### src/rtl/transpose_pkg.sv
// transpose_pkg: shared row type, skid FSM states and default transpose geometry
package transpose_pkg;
  localparam int DEF_DATA_WIDTH = 64;
  localparam int DEF_NUM_PE = 8;
  typedef logic [DEF_DATA_WIDTH-1:0] row_t [0:DEF_NUM_PE-1];
  typedef enum logic [1:0] {EMPTY, ONE, FULL} skid_state_t;
endpackage

### src/rtl/row_rotator.sv
// row_rotator: combinational row rotation, rot_row[j] = row[(j + shift) mod NUM_PE]
module row_rotator import transpose_pkg::*; #(
  parameter int DATA_WIDTH = DEF_DATA_WIDTH,
  parameter int NUM_PE = DEF_NUM_PE,
  localparam int IDX_WIDTH = $clog2(NUM_PE)
) (
  input  logic [DATA_WIDTH-1:0] row [0:NUM_PE-1],
  input  logic [IDX_WIDTH-1:0]  shift,
  output logic [DATA_WIDTH-1:0] rot_row [0:NUM_PE-1]
);
  for (genvar j = 0; j < NUM_PE; j++) begin : g_rot
    assign rot_row[j] = row[IDX_WIDTH'(j) + shift];
  end
endmodule

### src/rtl/transpose_output_deskew.sv
// transpose_output_deskew: deskews transposed rows into a 2-entry skid buffer (optional stats via TRANSPOSE_DESKEW_STATS_EN)
module transpose_output_deskew import transpose_pkg::*; #(
  parameter int DATA_WIDTH = DEF_DATA_WIDTH,
  parameter int NUM_PE = DEF_NUM_PE,
  localparam int IDX_WIDTH = $clog2(NUM_PE)
) (
  input  logic                  clk,
  input  logic                  rst,
  input  logic                  in_val,
  output logic                  in_rdy,
  input  logic [DATA_WIDTH-1:0] in_row [0:NUM_PE-1],
  output logic                  out_val,
  input  logic                  out_rdy,
  output logic [DATA_WIDTH-1:0] out_row [0:NUM_PE-1],
  output logic                  out_first,
`ifdef TRANSPOSE_DESKEW_STATS_EN
  output logic                  out_last,
  output logic [31:0]           blk_cnt,
  output logic [31:0]           stall_cnt
`else
  output logic                  out_last
`endif
);
  skid_state_t state, next_state;
  logic [IDX_WIDTH-1:0] row_idx;
  logic [DATA_WIDTH-1:0] rot_row [0:NUM_PE-1];
  logic [DATA_WIDTH-1:0] tail_row [0:NUM_PE-1];
  logic tail_first, tail_last, push, pop, is_first, is_last;
  assign push = in_val && in_rdy;
  assign pop = out_val && out_rdy;
  assign is_first = row_idx == '0;
  assign is_last = row_idx == IDX_WIDTH'(NUM_PE - 1);
  row_rotator #(.DATA_WIDTH(DATA_WIDTH), .NUM_PE(NUM_PE)) u_rot (
    .row(in_row),
    .shift(row_idx),
    .rot_row(rot_row)
  );
  always_ff @(posedge clk) begin
    if (!rst) begin
      state <= EMPTY;
      in_rdy <= 1'b1;
    end else begin
      state <= next_state;
      in_rdy <= next_state != FULL;
    end
  end
  always_comb begin
    next_state = state == EMPTY ? (push ? ONE : EMPTY) :
                 state == ONE   ? (push && !pop ? FULL : pop && !push ? EMPTY : ONE) :
                                  (pop ? ONE : FULL);
  end
  always_comb begin
    out_val = state != EMPTY;
  end
  always_ff @(posedge clk) begin
    if (!rst) begin
      row_idx <= '0;
      out_row <= '{default: '0};
      out_first <= 1'b0;
      out_last <= 1'b0;
    end else begin
      if (push) row_idx <= row_idx + 1'b1;
      if (push && (state == EMPTY || (state == ONE && pop))) begin
        out_row <= rot_row;
        out_first <= is_first;
        out_last <= is_last;
      end else if (pop && state == FULL) begin
        out_row <= tail_row;
        out_first <= tail_first;
        out_last <= tail_last;
      end
    end
  end
  always_ff @(posedge clk) begin
    if (push && state == ONE && !pop) begin
      tail_row <= rot_row;
      tail_first <= is_first;
      tail_last <= is_last;
    end
  end
`ifdef TRANSPOSE_DESKEW_STATS_EN
  always_ff @(posedge clk) begin
    if (!rst) begin
      blk_cnt <= '0;
      stall_cnt <= '0;
    end else begin
      if (pop && out_last) blk_cnt <= blk_cnt + 1'b1;
      if (out_val && !out_rdy) stall_cnt <= stall_cnt + 1'b1;
    end
  end
`endif
endmodule

### config.mk
export PLATFORM = asap7
export DESIGN_NAME = transpose_output_deskew
export DESIGN_NICKNAME = d
export VERILOG_FILES = /design/src/rtl/transpose_pkg.sv /design/src/rtl/row_rotator.sv /design/src/rtl/transpose_output_deskew.sv
export SDC_FILE = /design/constraint.sdc
export NUM_CORES = 2
export LEC_CHECK = 0
export BUFFER_PORTS_ARGS = -buffer_cell BUFx2_ASAP7_75t_R
export CORE_MARGIN = 1.2
export CORE_UTILIZATION = 40
export CORNER = WC
export DETAILED_ROUTE_END_ITERATION = 16
export PLACE_DENSITY = 0.59
export SYNTH_ARGS = -nofsm -noshare
export SYNTH_HDL_FRONTEND = slang
export SYNTH_SLANG_ARGS = --single-unit
### constraint.sdc
# times in ps, capacitances in fF
create_clock -name clk -period 540 [get_ports clk]
set_clock_uncertainty 20 [all_clocks]
set_input_delay 162 -clock clk [delete_from_list [all_inputs] [get_ports clk]]
set_output_delay 162 -clock clk [all_outputs]
set_load 3 [all_outputs]
==> impl_metrics.ini <==
[outcome]
status = finished with violations
violations = max-slew violations, negative setup slack

[floorplan]
fp.dieW_um = 52.5
io_pins = 1032
initial_core_util_pct = 40.2
rows = 185
core_region_area_sq_um = 2500
die_height_um = 52.5
die_area_sq_um = 2760

[clock_tree]
clk_path_buf_depth = 3
root_buffer = BUFx16f
clk_latency_ps = 137
cts-buffers-inserted = 67
cts_tree = built
clkSinkCount = 1034
cts_htree_levels = 3
clkTransAtPathRegs_ps = 22

[job]
maxCapViolations = 0

[setup_path]
r2r-start = row_idx[2]
end_kind = flop
cp_num_buf_inv = 2
crit_type = reg2reg
crit_chain = BUFx6f > BUFx10 > AND2x2 > AO32x1 > AO221x1 > OA21x2
r2r_setup_slack_ps = -30
cp_max_fo = 76
crit_start = row_idx[2]
cpLargestDelayFamily = compound AO/OA/AOI/OAI gates
crit_arrival_ps = 674
critPathMaxStageDelay_ps = 110
cpMaxStageDelayCell = DFFHQNx3
required_ps = 644
startpoint_type = flop

[timing]
hold_viol = 0
holdWs_ps = 57.3
finalSetupViolations = 214
rsz0062_at_grt = yes
fin_crit_ps = 570
tightest_slew_ps = 322
finalCritPeriodShare_pct = 106
drv_slew = 9
fin_tns_setup_ps = -1761
finalWorstSetupSlack_ps = -29.9
fmax_ghz = 1.75
slew_headroom_pct = -0.644

[routing]
wl_per_cell_um = 4.97
drtPass1Iterations = 6
vias = 93900
wirelength_um = 49800
route.detailed.drc = 0
route.m3.wl_um = 21200
drtIter0Drc = 2193
routed_via_density = 9.37
ant_nets = 0
dr_wl_m4_um = 10100
m2_length_um = 13600

[power]
powerDensity_nw_per_um2 = 6670
leakage_nw = 14000
vdd_drop_max_uv = 3810

[synth]
synth.avg_cell_area_sq_um = 0.118
synth_ff_type = DFFHQNx1
yosysWarnings = 1
syn_nets = 9037
ys_types = 36
synthArstFlopShare_pct = 0
yosysSeqAreaShare_pct = 30.0
synthesis.instances = 8521
synth-seq-cells = 1034
synth.cell_area_sq_um = 1010

[global_route]
grt_pass1_vias = 75800
grt_pass1_wl_um = 63400
grt_usage_pct = 20.5
overflow = 0
grt_max_degree = 77

[cells_and_area]
fin_nets = 9927
syn_to_final_growth_pct = 14.3
n_antenna_cell = 0
stdcell_area_sq_um = 1150
fill_cells = 12800
final_common_cell = BUFx2
drive_gt1_share_pct = 41.8
stdcell_count = 10000
final_cell_mix = 1370 x BUFx2, 1060 x INVx1, 1031 x DFFHQNx1

[placement]
hpwl_um = 41200
portBuffers = 1031
routabilityCongestion = 0.697
post_dp_cell_area_sq_um = 1100
dp.cells = 9851

[hold_path]
holdCritPathClass = reg2reg
hp-start = tail_row[432]
==> logic make-up after synthesis <==
kind of cell    Yosys count  share of synthesized area [%]
buf+inv                2110                           12.5
flops                  1034                           30.0
simple gates           2048                           18.0
xor+xnor                  7                          0.115
compound gates         3322                           39.4
==> state kept, by name (all words and copies together) (netlist names) <==
| name | count |
|---|---|
| in_rdy | 1 |
| out_first | 1 |
| out_last | 1 |
| out_row | 512 |
| row_idx | 3 |
| state | 2 |
| tail_first | 1 |
| tail_last | 1 |
| tail_row | 512 |
==> metal layers <==
metal	GRT usage [%]	vias up
M1	-	31500
M5	11.8	66
M6	0.178	12
M7	0	-
M3	37.3	9221
M2	37.0	51500
M4	15.8	1492
==> repair_timing <==
item | CTS | global route
gates cloned | 2 | 9
hold buffers | 0 | 0
setup buffers | 9 | 29
pin swaps | 3 | 60
gates resized for setup | 53 | 181
endpoints found under the setup margin | 374 | 586
hold endpoints to repair | 0 | 0
==> worst register-to-register path, stage delays in order, from the launching register on <==
cell and delay [ps]:
DFFHQNx3 110, BUFx6f 47, BUFx10 56, AND2x2 185
AO32x1 48, AO221x1 57, OA21x2 40
==> path summary, 6_finish.rpt <==
check,endpoint,depth (start not counted)
worst max-delay path,tail_row[175],6
worst min-delay path,tail_row[432],1
worst max register to register,tail_row[175],6
worst min register to register,tail_row[432],1
==> cells in the mapped netlist (4+ instances only) <==
cell type	count	area share, %
INVx1	1080	4.7
DFFHQNx1	1034	30
NAND2x1	887	7.7
BUFx2	869	6.3
OA21x2	784	8.0
AO21x1	550	4.8
AO32x1	527	6.1
AND2x2	413	3.6
AOI21x1	377	4.4
OA211x2	352	4.1
AND3x1	315	2.7
OR2x2	312	2.7
AO22x1	257	3.4
AOI221x1	256	5.2
BUFx3	124	1.1
AO221x1	114	1.7
OR3x1	76	0.66
AOI211x1	64	1.1
NOR3x1	20	0.32
AO211x2	18	0.42
BUFx4f	18	0.21
AND4x1	12	0.12
NOR2x1	12	0.10
OAI21x1	10	0.12
BUFx6f	9	0.13
OA33x2	9	0.13
XNOR2x2	5	0.080
AO21x2	4	0.041
INVx2	4	0.023
==> layout make-up <==
class	count	area, sq um	share of cell area, %
clock buffers	95	34.7	3.03
clock inverters	22	2.77	0.241
inverters	1085	48.1	4.19
multi-input cells	5378	580	50.5
flip-flops and latches	1034	302	26.3
well taps	557	16.2	1.41
repair buffers	1845	165	14.4
==> metrics by stage <==
stage               utilization [%]  worst slack, ps  power, mW
floorplan                         -             22.9       4.95
global placement               43.9            -47.2       5.69
detailed placement             43.9            -47.1       5.72
CTS                            45.5            -18.1       7.54
global route                   45.9            -24.8       7.80
finish                         45.9            -29.9       7.66
==> report_power, final <==
part	switching [mW]	internal [mW]
Sequential	0.215	2.54
Combinational	1.61	1.41
Clock	0.719	1.15
Total	2.54	5.10
Note: power is estimated with default switching activity, not from simulation.
